File: src/rtl/lpf_integrate_dump_pkg.sv
// ============================================================================
// Module      : lpf_pkg
// Description : Shared types and width helper for the integrate/dump LPF.
// Revision    : 1.0 - initial release
// ============================================================================
`default_nettype none
`timescale 1ns/1ps

package lpf_pkg;

    typedef enum logic {
        LPF_MOVING = 1'b0,
        LPF_DUMP   = 1'b1
    } lpf_mode_e;

    function automatic int lpf_out_width(input int data_w, input int depth);
        return data_w + $clog2(depth);
    endfunction

endpackage

`default_nettype wire

File: src/rtl/lpf_integrate_dump_if.sv
// ============================================================================
// Module      : lpf_integrate_dump_if
// Description : Sample-in / result-out bundle for lpf_integrate_dump.
// Revision    : 1.0 - initial release
// ============================================================================
`default_nettype none
`timescale 1ns/1ps

interface lpf_integrate_dump_if
    import lpf_pkg::*;
#(
    parameter int DATA_WIDTH = 18,
    parameter int DEPTH      = 8
);
    localparam int c_OUT_WIDTH = lpf_out_width(DATA_WIDTH, DEPTH);

    logic                          in_valid;
    logic signed [DATA_WIDTH-1:0]  in_data;
    lpf_mode_e                     mode;
    logic [$clog2(DEPTH):0]        sym_len;
    logic                          clear;
    logic                          out_valid;
    logic signed [c_OUT_WIDTH-1:0] out_data;

    modport master (
        output in_valid, in_data, mode, sym_len, clear,
        input  out_valid, out_data
    );

    modport slave (
        input  in_valid, in_data, mode, sym_len, clear,
        output out_valid, out_data
    );

endinterface

`default_nettype wire

File: src/rtl/lpf_integrate_dump_delay_line.sv
// ============================================================================
// Module      : lpf_delay_line
// Description : DEPTH-entry circular sample buffer; presents the oldest entry.
// Revision    : 1.0 - initial release
// ============================================================================
`default_nettype none
`timescale 1ns/1ps

module lpf_delay_line #(
    parameter int DATA_WIDTH = 18,
    parameter int DEPTH      = 8
) (
    input  logic                         clk,
    input  logic                         rst_n,
    input  logic                         i_clear,
    input  logic                         i_wr_en,
    input  logic signed [DATA_WIDTH-1:0] i_wr_data,
    output logic signed [DATA_WIDTH-1:0] o_oldest
);
    localparam int c_AW = $clog2(DEPTH);

    logic [c_AW-1:0]              r_wptr;
    logic signed [DATA_WIDTH-1:0] r_mem [DEPTH];

    // The slot about to be overwritten holds the sample from DEPTH writes ago.
    always_ff @(posedge clk or negedge rst_n) begin
        if (!rst_n) begin
            r_wptr <= '0;
            for (int i = 0; i < DEPTH; i++) r_mem[i] <= '0;
        end else if (i_clear) begin
            r_wptr <= '0;
            for (int i = 0; i < DEPTH; i++) r_mem[i] <= '0;
        end else if (i_wr_en) begin
            r_mem[r_wptr] <= i_wr_data;
            r_wptr        <= r_wptr + c_AW'(1);
        end
    end

    assign o_oldest = r_mem[r_wptr];

endmodule

`default_nettype wire

File: src/rtl/lpf_integrate_dump.sv
// ============================================================================
// Module      : lpf_integrate_dump
// Description : Clocked boxcar LPF / integrate-and-dump; LPF_AVG_EN selects
//               rounded divide-by-DEPTH output.
// Revision    : 1.0 - initial release
// ============================================================================
`default_nettype none
`timescale 1ns/1ps

module lpf_integrate_dump
    import lpf_pkg::*;
#(
    parameter int DATA_WIDTH = 18,
    parameter int DEPTH      = 8,
    parameter int OUT_WIDTH  = lpf_out_width(DATA_WIDTH, DEPTH)
) (
    input  logic                 clk,
    input  logic                 rst_n,
    lpf_integrate_dump_if.slave  bus
);
    localparam int c_AW = $clog2(DEPTH);
    localparam int c_LW = c_AW + 1;
    localparam logic [c_LW-1:0] c_DEPTH_L = c_LW'(DEPTH);

    logic                        r_armed;
    lpf_mode_e                   r_mode;
    logic signed [OUT_WIDTH-1:0] r_acc;
    logic [c_LW-1:0]             r_count;
    logic [c_LW-1:0]             r_len;
    logic                        r_out_valid;
    logic signed [OUT_WIDTH-1:0] r_out_data;

    logic                         w_flush;
    logic                         w_dl_wr;
    logic signed [DATA_WIDTH-1:0] w_oldest;
    logic signed [OUT_WIDTH-1:0]  w_in_ext;
    logic signed [OUT_WIDTH-1:0]  w_old_ext;
    logic signed [OUT_WIDTH-1:0]  w_move_sum;
    logic signed [OUT_WIDTH-1:0]  w_dump_sum;
    logic [c_LW-1:0]              w_len_eff;
    logic [c_LW-1:0]              w_cur_len;
    logic                         w_last;

`ifdef LPF_AVG_EN
    localparam logic signed [OUT_WIDTH-1:0] c_HALF = OUT_WIDTH'(2 ** (c_AW - 1));

    function automatic logic signed [OUT_WIDTH-1:0] f_scale(input logic signed [OUT_WIDTH-1:0] s);
        logic signed [OUT_WIDTH-1:0] rounded;
        rounded = s + c_HALF;
        return rounded >>> c_AW;
    endfunction
`else
    function automatic logic signed [OUT_WIDTH-1:0] f_scale(input logic signed [OUT_WIDTH-1:0] s);
        return s;
    endfunction
`endif

    // Mode compare is suppressed on the first cycle out of reset, which
    // already starts from a flushed state, so no sample is lost there.
    assign w_flush = bus.clear | (r_armed & (bus.mode != r_mode));
    assign w_dl_wr = bus.in_valid & ~w_flush & (bus.mode == LPF_MOVING);

    lpf_delay_line #(
        .DATA_WIDTH (DATA_WIDTH),
        .DEPTH      (DEPTH)
    ) u_delay_line (
        .clk       (clk),
        .rst_n     (rst_n),
        .i_clear   (w_flush),
        .i_wr_en   (w_dl_wr),
        .i_wr_data (bus.in_data),
        .o_oldest  (w_oldest)
    );

    assign w_in_ext   = {{(OUT_WIDTH-DATA_WIDTH){bus.in_data[DATA_WIDTH-1]}}, bus.in_data};
    assign w_old_ext  = {{(OUT_WIDTH-DATA_WIDTH){w_oldest[DATA_WIDTH-1]}}, w_oldest};
    assign w_move_sum = r_acc + w_in_ext - w_old_ext;
    assign w_dump_sum = r_acc + w_in_ext;

    assign w_len_eff = ((bus.sym_len == '0) || (bus.sym_len > c_DEPTH_L)) ? c_DEPTH_L : bus.sym_len;
    assign w_cur_len = (r_count == '0) ? w_len_eff : r_len;
    assign w_last    = ((r_count + c_LW'(1)) == w_cur_len);

    always_ff @(posedge clk or negedge rst_n) begin
        if (!rst_n) begin
            r_armed     <= 1'b0;
            r_mode      <= LPF_MOVING;
            r_acc       <= '0;
            r_count     <= '0;
            r_len       <= '0;
            r_out_valid <= 1'b0;
            r_out_data  <= '0;
        end else begin
            r_armed     <= 1'b1;
            r_mode      <= bus.mode;
            r_out_valid <= 1'b0;
            if (w_flush) begin
                r_acc   <= '0;
                r_count <= '0;
                r_len   <= '0;
            end else if (bus.in_valid) begin
                if (bus.mode == LPF_MOVING) begin
                    r_acc       <= w_move_sum;
                    r_out_valid <= 1'b1;
                    r_out_data  <= f_scale(w_move_sum);
                end else if (w_last) begin
                    r_acc       <= '0;
                    r_count     <= '0;
                    r_out_valid <= 1'b1;
                    r_out_data  <= f_scale(w_dump_sum);
                end else begin
                    r_acc   <= w_dump_sum;
                    r_count <= r_count + c_LW'(1);
                    if (r_count == '0) r_len <= w_len_eff;
                end
            end
        end
    end

    assign bus.out_valid = r_out_valid;
    assign bus.out_data  = r_out_data;

endmodule

`default_nettype wire

File: src/flat_wrapper.sv
// flat-port wrapper written by rule: the top's interface ports become plain ports
module lpf_integrate_dump_flat import lpf_pkg::*;
#(
    parameter int DATA_WIDTH = 18,
    parameter int DEPTH      = 8,
    parameter int OUT_WIDTH  = lpf_out_width(DATA_WIDTH, DEPTH)
)
  (clk, rst_n, bus_in_valid, bus_in_data, bus_mode, bus_sym_len, bus_clear, bus_out_valid, bus_out_data);
  lpf_integrate_dump_if #(.DATA_WIDTH(DATA_WIDTH), .DEPTH(DEPTH)) bus_i ();
  input  logic clk;
  input  logic rst_n;
  input wire logic [$bits(bus_i.in_valid)-1:0] bus_in_valid;
  input wire logic [$bits(bus_i.in_data)-1:0] bus_in_data;
  input wire logic [$bits(bus_i.mode)-1:0] bus_mode;
  input wire logic [$bits(bus_i.sym_len)-1:0] bus_sym_len;
  input wire logic [$bits(bus_i.clear)-1:0] bus_clear;
  output wire logic [$bits(bus_i.out_valid)-1:0] bus_out_valid;
  output wire logic [$bits(bus_i.out_data)-1:0] bus_out_data;
  assign bus_i.in_valid = bus_in_valid;
  assign bus_i.in_data = bus_in_data;
  assign bus_i.mode = bus_mode;
  assign bus_i.sym_len = bus_sym_len;
  assign bus_i.clear = bus_clear;
  assign bus_out_valid = bus_i.out_valid;
  assign bus_out_data = bus_i.out_data;
  lpf_integrate_dump #(.DATA_WIDTH(DATA_WIDTH), .DEPTH(DEPTH), .OUT_WIDTH(OUT_WIDTH)) u_core (.clk(clk), .rst_n(rst_n), .bus(bus_i));
endmodule
File: config.mk
export PLATFORM = ihp-sg13g2
export DESIGN_NAME = lpf_integrate_dump_flat
export DESIGN_NICKNAME = d
export VERILOG_FILES = /design/src/rtl/lpf_integrate_dump_pkg.sv /design/src/rtl/lpf_integrate_dump_if.sv /design/src/rtl/lpf_integrate_dump_delay_line.sv /design/src/rtl/lpf_integrate_dump.sv /design/src/flat_wrapper.sv
export SDC_FILE = /design/constraint.sdc
export NUM_CORES = 1
export LEC_CHECK = 0
export CORE_UTILIZATION = 50
export CTS_BUF_LIST = sg13g2_buf_4 sg13g2_buf_8
export DETAILED_ROUTE_END_ITERATION = 6
export DONT_BUFFER_PORTS = 1
export GPL_TIMING_DRIVEN = 0
export PLACE_DENSITY = 0.74
export REMOVE_ABC_BUFFERS = 1
export SYNTH_ARGS = -nofsm -noshare
export SYNTH_HDL_FRONTEND = slang
export SYNTH_SLANG_ARGS = --single-unit
File: constraint.sdc
create_clock -name clk -period 4 [get_ports clk]
set_clock_uncertainty 0.1 [all_clocks]
set_input_delay 0.8 -clock clk [delete_from_list [all_inputs] [get_ports clk]]
set_output_delay 0.8 -clock clk [all_outputs]
set_load 0.02 [all_outputs]
After elaboration in Yosys (flattened, before gate mapping)
Index checks and enable logic that the tools add are counted.
{"block": "word_totals", "word_cells": 74, "in_bits": 27, "out_inout_bits": 22, "reg_bits": 200}
{"block": "classes", "reduce_logical": 10, "n_mux": 30, "n_bitwise": 7, "eq_ne": 4, "order_cmp": 3, "addsub": 4}
{"op": "two-way mux 144 bit", "count": 2}
{"op": "bitwise mux 144 bit", "count": 1}
{"op": "two-way mux 21 bit", "count": 6}
{"op": "binary-select mux 18 bit (select 3 bit)", "count": 1}
{"op": "demux 18 bit (select 3 bit)", "count": 1}
{"op": "two-way mux 18 bit", "count": 3}
{"op": "two-way mux 4 bit", "count": 10}
{"op": "adder 21 x 18 -> 21 bit", "count": 1}
{"op": "subtractor 21 x 18 -> 21 bit", "count": 1}
{"op": "logical NOT 4 bit", "count": 2}
{"op": "two-way mux 3 bit", "count": 2}
{"op": "AND reduction 3 bit", "count": 2}
{"op": "nonzero test 2 bit", "count": 3}
{"op": "adder 4 x 1 -> 4 bit, second input constant", "count": 1}
{"op": "equality test 4 bit", "count": 1}
{"op": "greater-or-equal comparator 4 bit, second input constant", "count": 1}
{"op": "greater-than comparator 4 bit, second input constant", "count": 1}
{"op": "less-than comparator 4 x 1 -> 1 bit, second input constant", "count": 1}
{"op": "two-way mux 1 bit", "count": 4}
{"op": "inequality test 2 x 1 -> 1 bit, second input constant", "count": 2}
{"op": "inverter 3 -> 4 bit", "count": 1}
{"op": "adder 3 x 1 -> 3 bit, second input constant", "count": 1}
{"op": "bitwise AND 1 bit", "count": 3}
{"op": "inverter 1 bit", "count": 2}
{"op": "other kinds (5)", "count": 5}

Longest topological paths before layout
Gate-level depths: netlist of run 1.
{"block": "depth", "word_depth": 9, "depth_mapped": 19, "depth_no_buf": 15}

By module
A second synthesis of run 1 with hierarchy kept.
{"block": "hier_totals", "cells_unflattened": 1649, "area_unflattened_um2": 24521.7}
{"mod": "lpf_delay_line", "seq_area_each_um2": 7201.4, "area_per_inst_um2": 14409.1, "n_inst": 1, "cells_each": 831}
{"mod": "lpf_integrate_dump", "seq_area_each_um2": 2596.4, "area_per_inst_um2": 10112.7, "n_inst": 1, "cells_each": 818}

Worst setup path before layout of run 1
OpenSTA, ideal clock, no wires.
{"block": "synth_timing", "path_type": "input to register", "from": "input bus_in_data[0]", "to": "register u_core.r_acc[19]", "setup_slack_ns": 0.631, "path_buffers": 2, "setup_ns": 0.131, "path_stages": 17, "t_arrival_ns": 3.137, "required_ns": 3.769, "cell_sequence": "buf_16 -> nand3_1 -> a221oi_1 -> nor2_2 -> o21ai_1 -> xnor2_1 -> a21o_2 -> nor2_2 -> a221oi_1 -> o21ai_1 -> a221oi_1 -> a22oi_1 -> a21o_1 -> buf_4 -> mux2_1 -> or2_1 -> nand4_1"}
{"block": "synth_between", "elab_chain_len": 5, "elab_cells_between_ends": 6, "cone_classes": "add/sub: 2; mux: 4"}
{"item": "from (decl)", "line": "flat_wrapper.sv:13", "rtl": "input wire logic [$bits(bus_i.in_data)-1:0] bus_in_data;"}
{"item": "adder 21 x 18 -> 21 bit *", "line": "lpf_integrate_dump.sv:77, lpf_integrate_dump.sv:78"}
{"item": "subtractor 21 x 18 -> 21 bit or two-way mux 21 bit (tied branches)", "line": "lpf_integrate_dump.sv:77, lpf_integrate_dump.sv:106"}
{"item": "two-way mux 21 bit *", "line": "lpf_integrate_dump.sv:102", "rtl": "if (bus.mode == LPF_MOVING) begin"}
{"item": "two-way mux 21 bit *", "line": "lpf_integrate_dump.sv:101", "rtl": "end else if (bus.in_valid) begin"}
{"item": "two-way mux 21 bit *", "line": "lpf_integrate_dump.sv:97", "rtl": "if (w_flush) begin"}
{"item": "to (signal assigned)", "line": "lpf_integrate_dump.sv:103", "rtl": "r_acc <= w_move_sum;"}
{"item": "to (signal assigned)", "line": "lpf_integrate_dump.sv:112", "rtl": "r_acc <= w_dump_sum;"}
{"item": "to (decl)", "line": "lpf_integrate_dump.sv:27", "rtl": "logic signed [OUT_WIDTH-1:0] r_acc;"}
Mark *: on every way between the ends. The rest lies on a longest branch, timed or not. The select of a mux whose other input is x is not followed.
A chain may end at the register's enable or synchronous reset.

Worst setup path after layout of run 1
{"block": "layout_timing", "from": "register u_core.u_delay_line.r_wptr[0]", "to": "register u_core.r_acc[17]"}
{"block": "layout_between", "elab_chain_len": 8}
{"item": "from (decl)", "line": "lpf_integrate_dump_delay_line.sv:22", "rtl": "logic [c_AW-1:0] r_wptr;"}
{"item": "from (signal assigned)", "line": "lpf_integrate_dump_delay_line.sv:35", "rtl": "r_wptr <= r_wptr + c_AW'(1);"}
{"item": "inverter 3 -> 4 bit (implied by the code)", "line": "lpf_integrate_dump_delay_line.sv:39", "rtl": "assign o_oldest = r_mem[r_wptr];"}
{"item": "binary-select mux 18 bit (select 3 bit)", "line": "lpf_integrate_dump_delay_line.sv:39"}
{"item": "two-way mux 18 bit (implied by the code) (2 in a row)", "line": "lpf_integrate_dump_delay_line.sv:39"}
{"item": "subtractor 21 x 18 -> 21 bit", "line": "lpf_integrate_dump.sv:77", "rtl": "assign w_move_sum = r_acc + w_in_ext - w_old_ext;"}
{"item": "two-way mux 21 bit", "line": "lpf_integrate_dump.sv:102"}
{"item": "two-way mux 21 bit", "line": "lpf_integrate_dump.sv:101"}
{"item": "two-way mux 21 bit", "line": "lpf_integrate_dump.sv:97"}
No other way between the ends. The select of a mux whose other input is x is not followed.

==> results.sh, run 1 <==
export IMPL_min_to="u_core.u_delay_line.r_mem[9]"
export IMPL_setup_viol=0
export IMPL_dr_wl_metal3_um=22200
export IMPL_drive_gt1_share_pct=4.14
export IMPL_die_w_um=245
export IMPL_fp_dieArea_sq_um=60200
export IMPL_hold_class="reg2reg"
export IMPL_grt_overflow=0
export IMPL_critPathRequiredTime_ns=4.09
export IMPL_coreArea_sq_um=43600
export IMPL_cts_sinks=200
export IMPL_worst_r2r_endpoint="u_core.r_acc[17]"
export IMPL_numCtsBuffers=49
export IMPL_holdCritStartpoint="u_core.u_delay_line.r_mem[9]"
export IMPL_fin_crit_ns=3.64
export IMPL_syn_cell_area_sq_um=22100
export IMPL_grt_use_total_pct=10.6
export IMPL_place_congestion=0.471
export IMPL_ant_nets=0
export IMPL_nFillCells=2412
export IMPL_viasPerCell=7.13
export IMPL_ctsHoldBuffers=0
export IMPL_seq_area_sq_um=9800
export IMPL_via_count=10853
export IMPL_multi_input_area_sq_um=10800
export IMPL_nNetsFinal=1544
export IMPL_dp_worst_setup_slack_ns=0.0547
export IMPL_post_dp_hpwl_um=35500
export IMPL_power_per_cell_area_nw_per_um2=215
export IMPL_initial_core_util_pct=50.7
export IMPL_first_global_vias=10350
export IMPL_port_buffers=0
export IMPL_yosysUniqueCellTypes=39
export IMPL_rrSetupSlack_ns=0.36
export IMPL_grt_max_degree=201
export IMPL_antenna_cells=0
export IMPL_ios=49
export IMPL_fin_setup_tns_ns=0
export IMPL_whs_path_depth=2
export IMPL_p_leak_nw=1400
export IMPL_reg2reg_depth=19
export IMPL_tapCellCount=0
export IMPL_routedLengthmetal2_um=23600
export IMPL_drv_fanout=1
export IMPL_clk_latency_ns=0.32
export IMPL_synth_seq_cells=200
export IMPL_arrival_ns=3.73
export IMPL_drt_iter0_drc=892
export IMPL_drt_wl_total_um=49100
export IMPL_min_period_over_period_pct=91.1
export IMPL_status="finished, violations left"
export IMPL_cts_root_buf="buf_8"
export IMPL_r2r_start="u_core.u_delay_line.r_wptr[0]"
export IMPL_final_setup_worst_slack_ns=0.357
export IMPL_crit_fanout=8
export IMPL_irDropWorstVdd_v=0.00608
export IMPL_synthToLayoutAreaGrowth_pct=3.60
export IMPL_dr_pass1_iters=5
export IMPL_place_area_sq_um=21700
export IMPL_seq_area_frac_synth_pct=44.3
export IMPL_rsz0062_at_grt="no"
export IMPL_violations="fanout limit"
export IMPL_cts_tree="done"
export IMPL_syn_mean_instance_area_sq_um=14.9
export IMPL_final_hold_violation_count=0
export IMPL_synth_ff_type="dfrbpq_1"
export IMPL_end_kind="register"
export IMPL_drc=0
export IMPL_clock_path_buffers=3
export IMPL_fin_area_sq_um=22900
export IMPL_avgRoutedWirePerCell_um=32.2
export IMPL_synthesis_instances=1488
export IMPL_wl_metal4_um=3130
export IMPL_clock_fmax_mhz=275
export IMPL_cap_violations=0
export IMPL_clk_pin_slew_ns=0.03
export IMPL_fp_row_count=55
export IMPL_start_kind="register"
export IMPL_grt_first_pass_wirelength_um=74600
export IMPL_die_h_um=245
export IMPL_path_class="reg2reg"
export IMPL_slew_headroom_pct=76.4
export IMPL_worst_pin_slew_ns=0.592
export IMPL_antenna_found_initial=0
export IMPL_slew_viol_final=0
export IMPL_cts_htree_levels=5
export IMPL_synth_warnings=1
## how the worst max path moves through the flow
stage | startpoint | endpoint | slack (ns) | cells after the start
final | u_core.u_delay_line.r_wptr[0] | u_core.r_acc[17] | 0.36 | 19
after global routing | u_core.u_delay_line.r_wptr[0] | u_core.r_acc[17] | 0.11 | 19
after CTS | u_core.u_delay_line.r_wptr[0] | u_core.r_acc[17] | 0.06 | 18
after detailed placement | bus_in_data[0] | u_core.r_acc[19] | 0.05 | 15
after global placement | bus_mode | u_core.r_acc[15] | -0.74 | 5
after floorplan | u_core.u_delay_line.r_wptr[2] | u_core.r_acc[19] | 0.64 | 15
## critical path, stage by stage (launching register included)
cell and delay [ns]:
dfrbpq_1 0.17, buf_1 0.12, buf_1 0.22, inv_1 0.13, buf_2 0.22, mux4_1 0.29
nand3b_1 0.29, a22oi_1 0.14, a221oi_1 0.12, nor3_2 0.16, nor2_2 0.07, a221oi_1 0.14
buf_2 0.14, o21ai_1 0.12, a221oi_1 0.36, a22oi_1 0.15, a21o_1 0.20, xor2_1 0.16
xnor2_1 0.13, o21ai_1 0.08
## kinds of logic after synthesis
family | after synthesis | synth area share, %
xor gates and xnor gates | 84 | 5.51
other | 1 | 0.0328
and+or+nand+nor | 605 | 21.6
buffers and inverters | 183 | 6.73
AOI/OAI and AO/OA | 362 | 15.9
muxes | 53 | 5.91
DFF | 200 | 44.3
## synth_stat cells (11+ instances only)
master      n  share of area (%)
inv_1      48                1.2
nand2_1   361                 12
xor2_1     24                1.6
o21ai_1    88                3.6
a22oi_1    45                2.2
a221oi_1   20                1.3
a21oi_1   198                8.1
xnor2_1    60                3.9
mux2_1     33                2.7
buf_2      11               0.45
buf_1     113                3.7
dfrbpq_1  200                 44
nor3_1     21               0.86
mux4_1     17                2.9
and2_1     16               0.66
or2_1      13               0.53
nor2_1     92                3.0
nand3_1    34                1.4
nor2b_1    18               0.74
## power by group
part | total [mW] | switching, mW | internal (mW)
combinational | 0.501 | 0.302 | 0.199
sequential | 2.93 | 0.0924 | 2.84
clock | 1.49 | 0.584 | 0.904
total | 4.92 | 0.978 | 3.94
## cell type report
type	count	area share [%]
clock buffer	49	5.04
clock inverter	8	0.190
inverter	48	1.14
multi-input combinational	1104	47.3
sequential	200	42.7
tie	1	0.0317
timing repair buffer	113	3.59
## stage by stage
| step | total power, mW | utilization (%) | hold slack, ns | instances |
|---|---|---|---|---|
| after floorplan | 3.32 | - | 0.175 | 1353 |
| after global placement | 3.42 | 47.9 | 0.184 | 1353 |
| after detailed placement | 3.45 | 49.8 | 0.189 | 1464 |
| after CTS | 4.92 | 52.5 | 0.198 | 1521 |
| after global routing | 5.07 | 52.6 | 0.211 | 1523 |
| final | 4.92 | 52.6 | 0.197 | 1523 |
## state kept, by name, summed over array words and instances, names as in the netlist
register                    cells
u_core.r_acc                   21
u_core.bus.out_valid            1
u_core.r_len                    4
u_core.r_count                  4
u_core.r_armed                  1
u_core.r_mode                   1
u_core.u_delay_line.r_mem     144
u_core.bus.out_data            21
u_core.u_delay_line.r_wptr      3
## repair_timing
item / in CTS / in global routing
setup buffers: 0 / 2
resized for setup: 0 / 1
setup endpoints to repair: 0 / 16
## layout by cell type (no fill, tap or decap), types with 10 or more instances in the layout
cell type	instances
a21o_1	10
a21oi_1	198
a221oi_1	20
a22oi_1	45
and2_1	16
buf_1	111
buf_8	49
dfrbpq_1	200
inv_1	56
mux2_1	33
mux4_1	17
nand2_1	361
nand3_1	34
nand4_1	10
nor2_1	92
nor2b_1	18
nor3_1	21
o21ai_1	88
or2_1	13
xnor2_1	60
xor2_1	24
## metal layers
layer / vias to the layer above / global-route usage (%) / share of wire [%]
Metal1: 5253 / - / -
Metal2: 5111 / 25.6 / 48
Metal3: 473 / 17.0 / 45
Metal4: 16 / 0.590 / 6.4
Metal5: - / 0.0513 / 0.31
Note: power is estimated with default switching activity, not from simulation.
==> run 2, diff against run 1 <==
- GPL_TIMING_DRIVEN: 0 -> not set
==> results.sh, run 2 (synthesis results as in run 1) <==
export IMPL_r2r_start="u_core.u_delay_line.r_wptr[2]"
export IMPL_worst_pin_slew_ns=0.849
export IMPL_via_count=10746
export IMPL_drive_gt1_share_pct=4.24
export IMPL_post_cts_setup_buffers=0
export IMPL_dr_pass1_iters=5
export IMPL_first_global_vias=10268
export IMPL_cts_sinks=200
export IMPL_slew_viol_final=0
export IMPL_grt_first_pass_wirelength_um=71500
export IMPL_most_common_layout_cells="361 x nand2_1, 200 x dfrbpq_1, 198 x a21oi_1"
export IMPL_largest_reg_flops=144
export IMPL_coreArea_sq_um=43600
export IMPL_place_congestion=0.504
export IMPL_holdWs_ns=0.184
export IMPL_cts_resized_gates=0
export IMPL_drt_wl_total_um=46400
export IMPL_p_leak_nw=1390
export IMPL_fin_area_sq_um=22800
export IMPL_tapCellCount=0
export IMPL_initial_core_util_pct=50.7
export IMPL_port_buffers=0
export IMPL_drv_fanout=1
export IMPL_synthToLayoutAreaGrowth_pct=3.21
export IMPL_regMostFlops="u_core.u_delay_line.r_mem"
export IMPL_viasPerCell=7.11
export IMPL_critPathRequiredTime_ns=4.09
export IMPL_nNetsFinal=1532
export IMPL_dp_cells=1454
export IMPL_drt_iter0_drc=745
export IMPL_path_class="in2reg"
export IMPL_cap_violations=0
export IMPL_irDropWorstVdd_v=0.00622
export IMPL_setup_viol=0
export IMPL_avgRoutedWirePerCell_um=30.7
export IMPL_grt_max_degree=201
export IMPL_path_buf_inv=0
export IMPL_crit_family="simple AND/OR/NAND/NOR gates"
export IMPL_reg2reg_depth=17
export IMPL_start_kind="input pin"
export IMPL_fin_setup_tns_ns=0
export IMPL_rsz0062_at_grt="no"
export IMPL_clock_fmax_mhz=288
export IMPL_critical_path_cell_chain="nand3_1 > a221oi_1 > nor3_1 > nor4_1 > a21o_1 > a221oi_1 > nor3_1 > o21ai_1 > a21oi_1 > mux2_1 > xnor2_1 > and2_1 > mux2_1 > or2_1 > nand4_1"
export IMPL_clock_path_buffers=3
export IMPL_fin_crit_ns=3.47
export IMPL_numCtsBuffers=49
export IMPL_instances_no_fill=1511
export IMPL_hold_class="reg2reg"
export IMPL_cts_htree_levels=5
export IMPL_crit_fanout=15
export IMPL_ctsHoldBuffers=0
export IMPL_nFillCells=2474
export IMPL_holdCritStartpoint="u_core.r_acc[2]"
export IMPL_final_hold_violation_count=0
export IMPL_grt_use_total_pct=10.0
export IMPL_final_common_cell="nand2_1"
export IMPL_antenna_cells=0
export IMPL_crit_cells=15
export IMPL_fp_row_count=55
export IMPL_fp_dieArea_sq_um=60200
export IMPL_place_area_sq_um=21600
export IMPL_grt_overflow=0
export IMPL_post_route_util_pct=52.4
export IMPL_clk_latency_ns=0.32
export IMPL_cp_slowest_cell="a221oi_1"
export IMPL_ios=49
export IMPL_die_h_um=245
export IMPL_slew_headroom_pct=66.1
export IMPL_clk_pin_slew_ns=0.03
export IMPL_antenna_found_initial=0
export IMPL_power_per_cell_area_nw_per_um2=215
export IMPL_min_period_over_period_pct=86.7
export IMPL_end_kind="register"
export IMPL_arrival_ns=3.56
export IMPL_die_w_um=245
export IMPL_violations="fanout limit"
export IMPL_critPathMaxStageDelay_ns=0.35
export IMPL_post_dp_hpwl_um=33600
export IMPL_whs_path_depth=2
export IMPL_drc=0
export IMPL_status="finished, violations left"
export IMPL_cts_root_buf="buf_8"
export IMPL_cts_tree="done"
export IMPL_ant_nets=0
export IMPL_crit_path_start="bus_in_data[0]"
run 2: cell count changes in the layout (fill, tap and decap cells not counted):
cell,delta
buf_1,-13
buf_2,+1
run 2: area by class of cell:
cell class / count / area [sq um] / share of cell area [%]
tie cells: 1 / 7.26 / 0.0318
inverters: 48 / 261 / 1.14
repair buffers: 101 / 738 / 3.23
clock inverters: 8 / 43.5 / 0.191
clock buffers: 49 / 1160 / 5.06
multi-input cells: 1104 / 10800 / 47.4
flip-flops and latches: 200 / 9800 / 42.9
run 2: path summary, 6_finish.rpt:
kind                                                 endpoint  slack [ns]
max in group asynchronous                     u_core.r_acc[8]        3.09
min in group asynchronous       u_core.u_delay_line.r_mem[73]        0.52
worst max register to register               u_core.r_acc[19]        0.59
worst max-delay path                         u_core.r_acc[19]        0.53
worst min-delay path                          u_core.r_acc[2]        0.18
worst min register to register                u_core.r_acc[2]        0.18
run 2: stage by stage:
step / worst slack (ns) / power [mW]
2_1_floorplan: 0.636 / 3.32
3_3_place_gp: 0.345 / 3.44
3_5_place_dp: 0.243 / 3.45
4_1_cts: 0.587 / 4.92
5_1_grt: 0.423 / 5.06
6_report: 0.530 / 4.92
run 2: power breakdown:
part / total (mW) / internal [mW] / switching [mW]
clock network: 1.49 / 0.904 / 0.587
registers: 2.94 / 2.84 / 0.0965
logic: 0.491 / 0.198 / 0.292
run 2: metal layers:
metal / vias up / part of all wire (%) / track usage, % / routed length [um]
Metal4: 11 / 5.3 / 0.259 / 2470
Metal5: - / 0.11 / 0 / 49
Metal2: 5127 / 48 / 24.3 / 22400
Metal1: 5230 / - / - / -
Metal3: 378 / 46 / 16.4 / 21500
run 2: tightest hold or removal path, stage by stage (launching register included):
cell and delay [ns]:
dfrbpq_1 0.17, nand2_1 0.04, o21ai_1 0.04
==> run 3, diff against run 2 <==
==> constraint.sdc (replaced) <==
create_clock -name clk -period 4 [get_ports clk]
set_clock_uncertainty 0.1 [all_clocks]
set_input_delay 1.2 -clock clk [delete_from_list [all_inputs] [get_ports clk]]
set_output_delay 1.2 -clock clk [all_outputs]
set_load 0.02 [all_outputs]
==> results.sh, run 3 (synthesis results as in run 1) <==
export IMPL_reg2reg_depth=17
export IMPL_routedLengthmetal2_um=23400
export IMPL_instances_no_fill=1519
export IMPL_most_common_layout_cells="361 x nand2_1, 200 x dfrbpq_1, 198 x a21oi_1"
export IMPL_arrival_ns=3.68
export IMPL_drc=0
export IMPL_nFillCells=2484
export IMPL_p_leak_nw=1390
export IMPL_post_dp_hpwl_um=34000
export IMPL_cts_sinks=200
export IMPL_cts_tree="done"
export IMPL_cts_htree_levels=5
export IMPL_coreArea_sq_um=43600
export IMPL_start_kind="input pin"
export IMPL_rrSetupSlack_ns=0.59
export IMPL_initial_core_util_pct=50.7
export IMPL_min_period_over_period_pct=89.7
export IMPL_post_cts_setup_buffers=0
export IMPL_fin_area_sq_um=22900
export IMPL_drt_wl_total_um=47100
export IMPL_dp_cells=1462
export IMPL_whs_path_depth=2
export IMPL_clk_pin_slew_ns=0.03
export IMPL_r2r_start="u_core.u_delay_line.r_wptr[2]"
export IMPL_via_count=10859
export IMPL_holdCritStartpoint="u_core.u_delay_line.r_mem[136]"
export IMPL_dp_worst_setup_slack_ns=0.146
export IMPL_grt_overflow=0
export IMPL_numCtsBuffers=49
export IMPL_ios=49
export IMPL_final_setup_worst_slack_ns=0.414
export IMPL_ctsHoldBuffers=0
export IMPL_clock_path_buffers=3
export IMPL_cts_root_buf="buf_8"
export IMPL_crit_fanout=13
export IMPL_tapCellCount=0
export IMPL_grt_use_total_pct=10.2
export IMPL_nNetsFinal=1540
export IMPL_worst_pin_slew_ns=0.820
export IMPL_critPathMaxStageDelay_ns=0.30
export IMPL_cap_violations=0
export IMPL_grt_max_degree=201
export IMPL_ant_nets=0
export IMPL_largest_reg_flops=144
export IMPL_antenna_cells=0
export IMPL_first_global_vias=10562
export IMPL_crit_family="compound AO/OA/AOI/OAI gates"
export IMPL_port_buffers=0
export IMPL_critPathRequiredTime_ns=4.09
export IMPL_slew_viol_final=0
export IMPL_violations="fanout limit"
export IMPL_clk_latency_ns=0.31
export IMPL_cts_resized_gates=0
export IMPL_critical_path_cell_chain="nor2_1 > o21ai_1 > nor3_1 > nor4_1 > nor3_1 > xnor2_1 > o21ai_1 > a21oi_1 > o21ai_1 > a221oi_1 > buf_1 > a21oi_1 > xnor2_1 > xor2_1 > a21oi_1 > nor2_1"
export IMPL_slew_headroom_pct=67.3
export IMPL_clock_fmax_mhz=279
export IMPL_final_common_cell="nand2_1"
export IMPL_hold_class="reg2reg"
export IMPL_wl_metal4_um=2250
export IMPL_die_w_um=245
export IMPL_drive_gt1_share_pct=4.08
export IMPL_avgRoutedWirePerCell_um=31.0
export IMPL_synthToLayoutAreaGrowth_pct=3.46
export IMPL_power_per_cell_area_nw_per_um2=216
export IMPL_multi_input_area_sq_um=10800
export IMPL_dr_pass1_iters=4
export IMPL_setup_viol=0
export IMPL_place_congestion=0.494
export IMPL_fp_row_count=55
export IMPL_final_hold_violation_count=0
export IMPL_grt_first_pass_wirelength_um=73400
export IMPL_fp_dieArea_sq_um=60200
export IMPL_seq_area_sq_um=9800
export IMPL_worst_r2r_endpoint="u_core.r_acc[16]"
export IMPL_path_class="in2reg"
export IMPL_fin_crit_ns=3.59
export IMPL_die_h_um=245
export IMPL_status="finished, violations left"
export IMPL_path_buf_inv=1
export IMPL_min_to="u_core.u_delay_line.r_mem[136]"
export IMPL_place_area_sq_um=21700
export IMPL_rsz0062_at_grt="no"
export IMPL_drt_iter0_drc=836
export IMPL_cp_slowest_cell="xnor2_1"
export IMPL_drv_fanout=1
export IMPL_regMostFlops="u_core.u_delay_line.r_mem"
export IMPL_dr_wl_metal3_um=21500
export IMPL_fin_setup_tns_ns=0
export IMPL_end_kind="register"
export IMPL_antenna_found_initial=0
export IMPL_crit_path_start="bus_in_data[3]"
export IMPL_irDropWorstVdd_v=0.00563
export IMPL_viasPerCell=7.15
run 3: cell types whose count changed in the layout (fill, tap and decap cells not counted), sizes merged:
cell,previous run,this run
buf,150,158
run 3: per-layer routing:
metal | part of all wire, % | vias up | track usage (%)
Metal5 | 0.034 | - | 0
Metal4 | 4.8 | 4 | 0.144
Metal3 | 46 | 418 | 16.5
Metal2 | 50 | 5201 | 25.2
Metal1 | - | 5236 | -
run 3: worst min-delay path: cells and delay by family (launching register included):
| kind | cells | cell delay [ns] |
|---|---|---|
| simple gates | 1 | 0.03 |
| compound gates | 1 | 0.05 |
| flops | 1 | 0.17 |
run 3: how the worst max path moves through the flow:
stage / to / slack [ns] / depth (start not counted)
5_1_grt: u_core.r_acc[20] / 0.21 / 15
4_1_cts: u_core.r_acc[16] / 0.48 / 17
2_1_floorplan: u_core.r_acc[19] / 0.30 / 15
3_5_place_dp: u_core.r_acc[19] / 0.15 / 15
6_report: u_core.r_acc[16] / 0.41 / 16
3_3_place_gp: u_core.r_acc[20] / 0.20 / 15
run 3: report_power, final:
part | internal [mW] | switching (mW)
registers | 2.84 | 0.0989
clock network | 0.905 | 0.596
logic | 0.203 | 0.299
run 3: stage by stage:
| step | total power [mW] | utilization, % | hold slack (ns) |
|---|---|---|---|
| 3_3_place_gp | 3.45 | 49.7 | 0.171 |
| 4_1_cts | 4.94 | 52.5 | 0.198 |
| 3_5_place_dp | 3.46 | 49.7 | 0.190 |
| 6_report | 4.94 | 52.5 | 0.196 |
| 2_1_floorplan | 3.32 | - | 0.175 |
| 5_1_grt | 5.09 | 52.5 | 0.208 |
run 3: cell type report:
class | count | share of cell area [%]
clock buffers | 49 | 5.05
multi-input cells | 1104 | 47.3
inverters | 48 | 1.14
clock inverters | 8 | 0.190
repair buffers | 109 | 3.46
flip-flops and latches | 200 | 42.8
tie cells | 1 | 0.0317
